`src/rtl/puf_uart_ctrl.sv`:
```
// PUF command sequencer: parses host UART commands, loads the challenge,
// runs one PUF evaluation and streams status plus response bytes back.
module puf_uart_ctrl #(
  parameter int CHAL_BYTES       = 8,
  parameter int RESP_BYTES       = 4,
  parameter int RX_TIMEOUT_CLKS  = 1200000,
  parameter int PUF_TIMEOUT_CLKS = 65535
) (
  input  logic                    clk,
  input  logic                    rst,
  input  logic [7:0]              rx_data,
  input  logic                    rx_rdy,
  input  logic                    tx_rdy,
  output logic [7:0]              tx_data,
  output logic                    tx_start,
  output logic [8*CHAL_BYTES-1:0] puf_challenge,
  output logic                    puf_start,
  input  logic                    puf_done,
  input  logic [8*RESP_BYTES-1:0] puf_response,
  output logic                    busy
);

  localparam logic [2:0] S_IDLE = 3'd0;
  localparam logic [2:0] S_RXCH = 3'd1;
  localparam logic [2:0] S_PSTA = 3'd2;
  localparam logic [2:0] S_PRUN = 3'd3;
  localparam logic [2:0] S_SEND = 3'd4;
  localparam logic [2:0] S_PULS = 3'd5;
  localparam logic [2:0] S_WAIT = 3'd6;

  localparam logic [7:0] CMD_C = 8'h43;
  localparam logic [7:0] CMD_P = 8'h50;
  localparam logic [7:0] RPL_A = 8'h41;
  localparam logic [7:0] RPL_Q = 8'h3F;
  localparam logic [7:0] RPL_T = 8'h54;

  localparam logic [20:0] RX_LAST  = 21'(RX_TIMEOUT_CLKS - 1);
  localparam logic [20:0] PUF_LAST = 21'(PUF_TIMEOUT_CLKS - 1);
  localparam logic [4:0]  IDX_LAST = 5'(CHAL_BYTES - 1);
  localparam logic [4:0]  RESP_N   = 5'(RESP_BYTES);

  logic [2:0]              state_q, state_d;
  logic [20:0]             timer_q, timer_d;
  logic [4:0]              idx_q, idx_d;
  logic [4:0]              cnt_q, cnt_d;
  logic [7:0]              tx_data_q, tx_data_d;
  logic                    tx_start_q, tx_start_d;
  logic                    puf_start_q, puf_start_d;
  logic                    busy_q, busy_d;
  logic [8*CHAL_BYTES-1:0] chal_q, chal_d;
  logic [8*RESP_BYTES-1:0] resp_q, resp_d;

  assign tx_data       = tx_data_q;
  assign tx_start      = tx_start_q;
  assign puf_start     = puf_start_q;
  assign puf_challenge = chal_q;
  assign busy          = busy_q;

  // Next-state logic; pulses default low, timer free-runs and is cleared on entry.
  always_comb begin
    state_d     = state_q;
    timer_d     = timer_q + 21'd1;
    idx_d       = idx_q;
    cnt_d       = cnt_q;
    tx_data_d   = tx_data_q;
    tx_start_d  = 1'b0;
    puf_start_d = 1'b0;
    chal_d      = chal_q;
    resp_d      = resp_q;
    unique case (state_q)
      S_IDLE: begin
        timer_d = '0;
        if (rx_rdy) begin
          if (rx_data == CMD_C) begin
            idx_d   = '0;
            state_d = S_RXCH;
          end else begin
            tx_data_d = (rx_data == CMD_P) ? CMD_P : RPL_Q;
            cnt_d     = '0;
            state_d   = S_SEND;
          end
        end
      end
      S_RXCH: begin
        if (rx_rdy) begin
          for (int k = 0; k < CHAL_BYTES; k++) begin
            if (idx_q == 5'(k)) chal_d[8*k +: 8] = rx_data;
          end
          timer_d = '0;
          idx_d   = idx_q + 5'd1;
          if (idx_q == IDX_LAST) begin
            puf_start_d = 1'b1;
            state_d     = S_PSTA;
          end
        end else if (timer_q == RX_LAST) begin
          tx_data_d = RPL_T;
          cnt_d     = '0;
          state_d   = S_SEND;
        end
      end
      S_PSTA: begin
        timer_d = '0;
        state_d = S_PRUN;
      end
      S_PRUN: begin
        if (puf_done) begin
          resp_d    = puf_response;
          tx_data_d = RPL_A;
          cnt_d     = RESP_N;
          state_d   = S_SEND;
        end else if (timer_q == PUF_LAST) begin
          tx_data_d = RPL_T;
          cnt_d     = '0;
          state_d   = S_SEND;
        end
      end
      S_SEND: begin
        if (tx_rdy) begin
          tx_start_d = 1'b1;
          state_d    = S_PULS;
        end
      end
      S_PULS: begin
        state_d = S_WAIT;
      end
      S_WAIT: begin
        if (tx_rdy) begin
          if (cnt_q != 5'd0) begin
            tx_data_d = resp_q[7:0];
            resp_d    = resp_q >> 8;
            cnt_d     = cnt_q - 5'd1;
            state_d   = S_SEND;
          end else begin
            state_d = S_IDLE;
          end
        end
      end
      default: state_d = S_IDLE;
    endcase
    busy_d = (state_d != S_IDLE);
  end

  // State and registered outputs; reset abandons any frame or evaluation.
  always_ff @(posedge clk or posedge rst) begin
    if (rst) begin
      state_q     <= S_IDLE;
      timer_q     <= '0;
      idx_q       <= '0;
      cnt_q       <= '0;
      tx_data_q   <= '0;
      tx_start_q  <= 1'b0;
      puf_start_q <= 1'b0;
      busy_q      <= 1'b0;
      chal_q      <= '0;
      resp_q      <= '0;
    end else begin
      state_q     <= state_d;
      timer_q     <= timer_d;
      idx_q       <= idx_d;
      cnt_q       <= cnt_d;
      tx_data_q   <= tx_data_d;
      tx_start_q  <= tx_start_d;
      puf_start_q <= puf_start_d;
      busy_q      <= busy_d;
      chal_q      <= chal_d;
      resp_q      <= resp_d;
    end
  end

endmodule

```
`config.mk`:
```
export PLATFORM = asap7
export DESIGN_NAME = puf_uart_ctrl
export DESIGN_NICKNAME = d
export VERILOG_FILES = /design/src/rtl/puf_uart_ctrl.sv
export SDC_FILE = /design/constraint.sdc
export NUM_CORES = 1
export LEC_CHECK = 0
export BUFFER_PORTS_ARGS = -buffer_cell BUFx2_ASAP7_75t_R
export CORE_ASPECT_RATIO = 0.75
export CORE_MARGIN = 2
export CORE_UTILIZATION = 40
export CORNER = WC
export DETAILED_ROUTE_END_ITERATION = 7
export HOLD_SLACK_MARGIN = 15.0
export RECOVER_POWER = 25
export SYNTH_ARGS = -nofsm -noshare
export SYNTH_HDL_FRONTEND = slang
export SYNTH_SLANG_ARGS = --single-unit
export TNS_END_PERCENT = 5
```
`constraint.sdc`:
```
# times in ps, capacitances in fF
create_clock -name clk -period 1600 [get_ports clk]
set_input_delay 240 -clock clk [delete_from_list [all_inputs] [get_ports clk]]
set_output_delay 240 -clock clk [all_outputs]
set_load 2 [all_outputs]
```
==> impl_metrics.tcl, run 1 <==
set metrics [dict create \
    finalSetupViolations 0 \
    violations "capacitance limit, slew limit" \
    cp.arrival_ps 1013 \
    place_area_um2 116 \
    drt_iter0_drc 208 \
    first_pass_iters 4 \
    finalWeightedCongestion 0.546 \
    post-route-period-util_pct 54.5 \
    worst_pin_slew_ps 884 \
    cts_buffers 17 \
    io_buffers 119 \
    final.setup_skew_ps 8.12 \
    fin_tns_setup_ps 0 \
    clock_sinks 141 \
    stdcell_area_um2 121 \
    synthCells 697 \
    grt_pass1_wl_mm 3.46 \
    syn_to_final_growth_pct 18.9 \
    cts_tree "done" \
    ys_ff_latch 141 \
    period_needed_ps 873 \
    grt_pass1_vias 6413 \
    cpMostUsedCell "BUFx2" \
    reg2regPathDepth 6 \
    drtAntennaViolNets 0 \
    synth_cell_types 35 \
    hold_depth 1 \
    cp-start-kind "primary input" \
    postCtsSetupBuffers 0 \
    hold_viol_final 0 \
    min_from "resp_q[11]" \
    ir_worst_vdd_mv 0.786 \
    critical_path_required_ps 1741 \
    rr_endpoint "cnt_q[4]" \
    ys.warnings.count 1 \
    holdCritPathClass "reg2reg" \
    chipHeight_um 17.8 \
    fmax_ghz 1.15 \
    ctsResizeCount 0 \
    regToRegSetupSlack_ps 914 \
    cp_top_family "buffers and inverters" \
    die_x_um 22.4 \
    critPathKind "in2async" \
    wl_per_cell_um 2.14 \
    outcome "finished, violations left" \
    clkTransAtPathRegs_ps 24 \
    rr_startpoint "state_q[0]" \
    netlist_area_um2 102 \
    cts_hold_buf 0 \
    path_buf_inv 3 \
    p_leak_uw 1.29 \
    hpwlAfterDp_mm 1.61 \
    path_max_fanout 74 \
    initial_core_util_pct 41.1 \
    synth-seq-area-share_pct 52.5 \
    routed_wl_mm 2.23 \
    vias 7052 \
    async_flop_share_pct 100 \
    cp_slowest_stage_delay_ps 368 \
    final_cell_mix "DFFASRHQNx1 (141), TIEHIx1 (141), BUFx2 (125)" \
    max-cap-violations 1 \
    drv_slew 144 \
    pwr_density_cell_nw_per_um2 2010 \
    rsz0062_at_grt "no" \
    drive_above_1_share_pct 31.0 \
    rows 50 \
    grt.overflow.total 0 \
    viasPerCell 6.77 \
    io_pins 120 \
    die_area_um2 400 \
    syn_avg_cell_area_um2 0.146 \
    drcViolationCount 0 \
    clk_latency_ps 125 \
    ys.flop_type "DFFASRHQNx1" \
    grt_usage_pct 6.77 \
    endpoint_kind "asynchronous set/reset pin" \
    grt_max_degree 75 \
    fin_nets 974 \
    antenna_cells 0 \
    cts.path.max_buffers 2 \
    hold-worst-slack_ps 81.8 \
    slew_headroom_pct -176 \
    cp_cell_sequence "BUFx2 > INVx1 > BUFx2" \
    whs_endpoint "resp_q[11]" \
    core_um2 248 \
    root_buffer "BUFx4" \
    cts_htree_levels 4 \
    cp_slowest_cell "INVx1" \
]
-- Yosys cell counts, types with 11 or more instances --
cell	n	area, µm²
AND3x1	37	3.24
AO21x1	65	5.69
AOI21x1	32	3.73
BUFx2	51	3.72
DFFASRHQNx1	141	53.5
INVx1	103	4.51
NAND2x1	58	5.07
NOR2x1	11	0.962
OA211x2	28	3.27
OA21x2	69	7.04
OR2x2	14	1.22
OR3x1	18	1.57
-- power breakdown --
group / internal [µW] / switching, µW
clock: 43.9 / 31.5
sequential: 79.8 / 13.5
combinational: 31.0 / 41.9
-- per-stage QoR --
| stage | cells | worst slack [ps] | util (%) | total power (µW) |
|---|---|---|---|---|
| after floorplan | 837 | 688 | - | 160 |
| after detailed placement | 1010 | 842 | 46.9 | 169 |
| final | 1041 | 727 | 48.9 | 243 |
| after CTS | 1041 | 917 | 48.9 | 245 |
| after global placement | 1010 | 850 | 46.9 | 168 |
| after global routing | 1041 | 675 | 48.9 | 254 |
-- worst max path at each step --
stage	from	end	slack (ps)	cells past startpoint
4_1_cts	state_q[0]	cnt_q[4]	917	6
3_5_place_dp	rx_data[5]	cnt_q[4]	842	7
3_3_place_gp	rx_data[2]	cnt_q[4]	850	7
5_1_grt	rst	puf_challenge[44]	675	3
2_1_floorplan	rst	busy	688	1
6_report	rst	timer_q[5]	727	3
-- sequential cells by signal (all words and copies together) (netlist names) --
register       cells
timer_q           21
resp_q            32
state_q            3
busy               1
tx_data            8
cnt_q              5
puf_challenge     64
puf_start          1
tx_start           1
idx_q              5
-- cell families (layout without fill, tap and decap cells) --
family          after synthesis  after routing  share of synthesized area [%]
compound gates              218            218                           22.4
buf+inv                     155            259                           8.13
xor+xnor                      6              6                          0.945
simple gates                176            176                           16.0
flops                       141            141                           52.5
other cells                   1            141                         0.0429
-- per-layer routing --
metal,up-vias,wire length (µm),GRT usage (%),share of wire [%]
M4,111,189,2.52,8.5
M1,2653,-,-,-
M7,-,0,0,0
M3,379,994,11.9,45
M6,0,0,0,0
M2,3907,927,16.4,42
M5,2,117,2.69,5.3
-- final cells by class --
| type | count | area, µm² |
|---|---|---|
| clock buffers | 22 | 4.17 |
| clock inverters | 9 | 0.729 |
| fillers | 1377 | 127 |
| inverters | 104 | 4.56 |
| multi-input cells | 400 | 40.1 |
| flip-flops and latches | 141 | 53.5 |
| well taps | 100 | 2.92 |
| tie cells | 141 | 6.17 |
| repair buffers | 124 | 9.04 |
No activity file was read; power rests on OpenSTA's default activity.
==> inputs of run 2 (changes only) <==
==> constraint.sdc (replaced) <==
# times in ps, capacitances in fF
create_clock -name clk -period 720 [get_ports clk]
set_input_delay 108 -clock clk [delete_from_list [all_inputs] [get_ports clk]]
set_output_delay 108 -clock clk [all_outputs]
set_load 2 [all_outputs]
==> run 2 against run 1 <==
The flow now finishes without violations. Cell count rose by 1.2%. Core utilization grew 0.48 points. Combinational power is 120% higher. Sequential power increased by 120%. Wire length increased by 3.7%. Total power increased by 130%. Design area increased by 0.97%. Global-route usage grew 0.18 points. Clock skew is 0.70 ps lower.
==> impl_metrics.tcl, run 2 (synthesized netlist as in run 1, its figures left out) <==
set metrics [dict create \
    cp.arrival_ps 701 \
    largest_reg_flops 64 \
    rsz0062_at_grt "no" \
    path_max_fanout 13 \
    die_area_um2 400 \
    antenna_cells 0 \
    routed_wl_mm 2.31 \
    cp-start-kind "register" \
    die_x_um 22.4 \
    grt_max_degree 77 \
    hpwlAfterDp_mm 1.66 \
    dr_wl_m3_mm 1.00 \
    cts_tree "done" \
    endpoint_kind "register" \
    drt-m2-wl_um 987 \
    io_pins 120 \
    grt_pass1_wl_mm 3.55 \
    viasPerCell 6.98 \
    m4_length_um 193 \
    stdcell_area_um2 122 \
    fin_nets 985 \
    clkTransAtPathRegs_ps 23 \
    final_cell_mix "DFFASRHQNx1 (141), TIEHIx1 (141), BUFx2 (134)" \
    post-route-period-util_pct 84.8 \
    initial_core_util_pct 41.1 \
    finalSetupViolations 0 \
    holdCritPathClass "in2async" \
    drv_slew 0 \
    ir_worst_vdd_mv 1.60 \
    period_needed_ps 611 \
    clock_sinks 141 \
    clk_latency_ps 125 \
    hold_viol_final 0 \
    pwr_density_cell_nw_per_um2 4480 \
    cts.path.max_buffers 2 \
    cts_buffers 17 \
    cts_htree_levels 4 \
    fmax_ghz 1.64 \
    grt_usage_pct 6.95 \
    finalWeightedCongestion 0.550 \
    drcViolationCount 0 \
    vias 7346 \
    p_leak_uw 1.32 \
    drtAntennaViolNets 0 \
    drive_above_1_share_pct 32.0 \
    slew_headroom_pct 23.9 \
    core_um2 248 \
    grt.overflow.total 0 \
    max-cap-violations 0 \
    hold-worst-slack_ps 38.9 \
    outcome "completed" \
    regToRegSetupSlack_ps 109 \
    final.setup_skew_ps 7.43 \
    ctsResizeCount 0 \
    wl_per_cell_um 2.19 \
    chipHeight_um 17.8 \
    rows 50 \
    worst_pin_slew_ps 243 \
    critPathKind "reg2reg" \
    fin_tns_setup_ps 0 \
    drt_iter0_drc 238 \
    io_buffers 119 \
    root_buffer "BUFx4" \
    critical_path_required_ps 810 \
    grt_pass1_vias 6380 \
    syn_to_final_growth_pct 20.1 \
    first_pass_iters 4 \
    place_area_um2 117 \
]
-- run 2: cell count changes in the layout (fill, tap and decap cells not counted) --
cell / delta
BUFx10: +2
BUFx2: +9
BUFx3: +2
BUFx6f: +1
BUFx8: -1
INVx1: -1
INVx3: -2
INVx4: +3
INVx5: -1
-- run 2: area by class of cell --
cell class	instances	area, µm²
clock buffer	24	4.48
sequential	141	53.5
tie	141	6.17
clock inverter	8	0.642
fill	1374	126
tap	100	2.92
inverter	104	4.62
multi-input combinational	400	40.1
timing repair buffer	135	9.94
-- run 2: metal layers --
metal / up-vias / part of all wire, % / global-route usage (%)
M7: - / 0 / 0
M6: 0 / 0 / 0
M5: 0 / 5.5 / 2.73
M4: 113 / 8.4 / 2.44
M3: 399 / 43 / 11.8
M2: 4158 / 43 / 17.4
M1: 2676 / - / -
-- run 2: where the power goes --
| group | switching [µW] | internal [µW] |
|---|---|---|
| combinational | 94.5 | 70.1 |
| clock | 72.1 | 103 |
| sequential | 29.5 | 177 |
| total | 196 | 350 |
-- run 2: worst paths after layout --
check,from,endpoint,depth (start not counted)
max in group asynchronous,rst,puf_challenge[41],3
min,rst,puf_start,2
min reg2reg,resp_q[12],resp_q[12],1
max,state_q[2],cnt_q[4],6
max reg2reg,state_q[2],cnt_q[4],6
min in group clk,rx_data[5],puf_challenge[53],2
-- run 2: critical path, cell delays in order, from the launching register on --
cell and delay (ps):
DFFASRHQNx1 129, INVx1 68, OR4x1 76, AO21x1 44
OA211x2 81, NAND2x1 105, AO22x1 70
-- run 2: stage by stage --
step / cells / total power (µW) / utilization (%) / setup slack [ps]
after detailed placement: 1012 / 375 / 47.0 / 95.5
after floorplan: 837 / 355 / - / 141
after global routing: 1053 / 570 / 49.3 / 89.1
after CTS: 1051 / 551 / 49.3 / 114
final: 1053 / 548 / 49.3 / 109
after global placement: 1012 / 374 / 47.0 / 107
-- run 2: repair_timing --
item / in CTS / in global routing
hold endpoints to repair: 7 / 2
setup buffers: 0 / 0
hold buffers: 7 / 2
==> inputs of run 3 (changes only) <==
==> constraint.sdc (replaced) <==
# times in ps, capacitances in fF
create_clock -name clk -period 530 [get_ports clk]
set_input_delay 79.5 -clock clk [delete_from_list [all_inputs] [get_ports clk]]
set_output_delay 79.5 -clock clk [all_outputs]
set_load 2 [all_outputs]
==> run 3 against run 2 <==
The flow now finishes with violations (slew limit). Via count increased by 3.9%. Largest cell class unchanged. Critical path depth stayed put. Worst setup slack lost 94 ps. Sequential power grew 32%. Flip-flop and latch count unchanged. Non-clock buffer count rose by 75. Hold slack worse by 18 ps. First-iteration DRC count down 26%.
==> impl_metrics.tcl, run 3 (synthesized netlist as in run 1, its figures left out) <==
set metrics [dict create \
    outcome "finished, violations left" \
    violations "slew limit" \
    rr_startpoint "timer_q[4]" \
    holdCritPathClass "in2reg" \
    fillers 1344 \
    antenna_cells 0 \
    min_from "puf_response[17]" \
    io_buffers 119 \
    cts_htree_levels 4 \
    finalSetupViolations 0 \
    p_leak_uw 1.40 \
    p_switching_uw 272 \
    clock_sinks 141 \
    cp-start-kind "register" \
    worst_pin_slew_ps 459 \
    clkTransAtPathRegs_ps 23 \
    grt_pass1_wl_mm 3.64 \
    postCtsSetupBuffers 0 \
    rows 50 \
    total_power_uw 757 \
    cp_slowest_stage_delay_ps 93 \
    syn_to_final_growth_pct 25.3 \
    hold_depth 4 \
    cp_cell_sequence "OR5x2 > OR4x2 > OR5x1 > OR4x1 > OAI21x1 > AND3x2" \
    critical_path_required_ps 621 \
    hpwlAfterDp_mm 1.70 \
    cts_tree "done" \
    core_um2 248 \
    grt_max_degree 64 \
    cell_internal_pwr_uw 483 \
    rsz0062_at_grt "no" \
    die_area_um2 400 \
    dr_wl_m3_mm 1.08 \
    ctsResizeCount 0 \
    drcViolationCount 0 \
    max-cap-violations 0 \
    grt_usage_pct 7.04 \
    netSwitchingFraction_pct 35.9 \
    p_seq_share_pct 36.1 \
    path_buf_inv 0 \
    io_pins 120 \
    fin_nets 1060 \
    final_common_cell "BUFx2" \
    cp_slowest_cell "OR5x2" \
    whs_endpoint "resp_q[17]" \
    hold_viol_final 0 \
    m4_length_um 218 \
    final.setup_skew_ps 8.18 \
    critPathKind "reg2reg" \
    viasPerCell 6.78 \
    clk_latency_ps 125 \
    slew_headroom_pct -43.5 \
    cts.path.max_buffers 2 \
    rr_endpoint "timer_q[20]" \
    grt_pass1_vias 6754 \
    reg2regPathDepth 6 \
    cp_top_family "simple AND/OR/NAND/NOR gates" \
    cp.arrival_ps 605 \
    drt-m2-wl_um 947 \
    dp_slack_ps 8.23 \
    period_needed_ps 514 \
    hold-worst-slack_ps 21.1 \
    fin_tns_setup_ps 0 \
    setup_slack_ps 15.7 \
    drt_iter0_drc 177 \
    grt.overflow.total 0 \
    chipHeight_um 17.8 \
    cts_buffers 17 \
    combPwrFrac_pct 33.2 \
    final_cell_mix "BUFx2 (205), DFFASRHQNx1 (141), TIEHIx1 (141)" \
    fmax_ghz 1.94 \
    drtAntennaViolNets 0 \
    post-route-period-util_pct 97.0 \
    vias 7636 \
    root_buffer "BUFx4" \
    endpoint_kind "register" \
    ir_worst_vdd_mv 2.59 \
    routed_wl_mm 2.34 \
    pwr_density_cell_nw_per_um2 5930 \
    stdcell_area_um2 128 \
    path_max_fanout 4 \
    drv_slew 64 \
    initial_core_util_pct 41.1 \
    drive_above_1_share_pct 36.9 \
    first_pass_iters 4 \
    place_area_um2 120 \
    regToRegSetupSlack_ps 16 \
    wl_per_cell_um 2.08 \
    die_x_um 22.4 \
    largest_reg_flops 64 \
    finalWeightedCongestion 0.554 \
    clock_power_share_pct 30.8 \
]
[run 3: cell type report]
class                   instances  area, µm²  area share [%]
well taps                     100       2.92            2.28
clock inverters                 8      0.685           0.537
tie cells                     141       6.17            4.83
flip-flops and latches        141       53.5            41.9
repair buffers                210       15.5            12.2
inverters                     104       4.58            3.59
clock buffers                  23       4.27            3.35
multi-input cells             400       40.1            31.4
[run 3: worst max path at each step]
stage	start	endpoint	slack (ps)	cells after the start
floorplan	timer_q[1]	timer_q[20]	-49	6
global placement	timer_q[4]	timer_q[20]	11	6
detailed placement	timer_q[4]	timer_q[20]	8	6
CTS	timer_q[4]	timer_q[20]	4	6
global route	timer_q[3]	tx_data[6]	2	8
finish	timer_q[4]	timer_q[20]	16	6
[run 3: metrics by stage]
stage               cells  utilization [%]
floorplan             837                -
global placement     1054             48.3
detailed placement   1054             48.3
CTS                  1120             51.4
global route         1127             51.5
finish               1127             51.5
[run 3: layer usage]
layer,vias to the layer above,global-route usage [%],part of all wire [%]
M5,0,2.14,4.1
M3,475,12.8,46
M2,4234,17.2,40
M6,0,0,0
M4,102,2.61,9.3
M7,-,0,0
M1,2825,-,-
[run 3: worst reg2reg max path: stages, from the launching register on]
cell	delay [ps]
DFFASRHQNx1	93
OR5x2	93
OR4x2	75
OR5x1	80
OR4x1	76
OAI21x1	22
AND3x2	43
[run 3: timing repair]
| action | 4_1_cts | 5_1_grt |
|---|---|---|
| hold endpoints to repair | 87 | 18 |
| hold buffers | 35 | 7 |
| endpoints found under the setup margin | 0 | 2 |
[run 3: power groups by stage]
stage | Sequential [µW] | Clock (µW) | Combinational (µW)
after detailed placement | 277 | 0 | 247
final | 273 | 233 | 251
after CTS | 273 | 236 | 251
after global placement | 276 | 0 | 246
after floorplan | 272 | 0 | 210
after global routing | 276 | 244 | 266
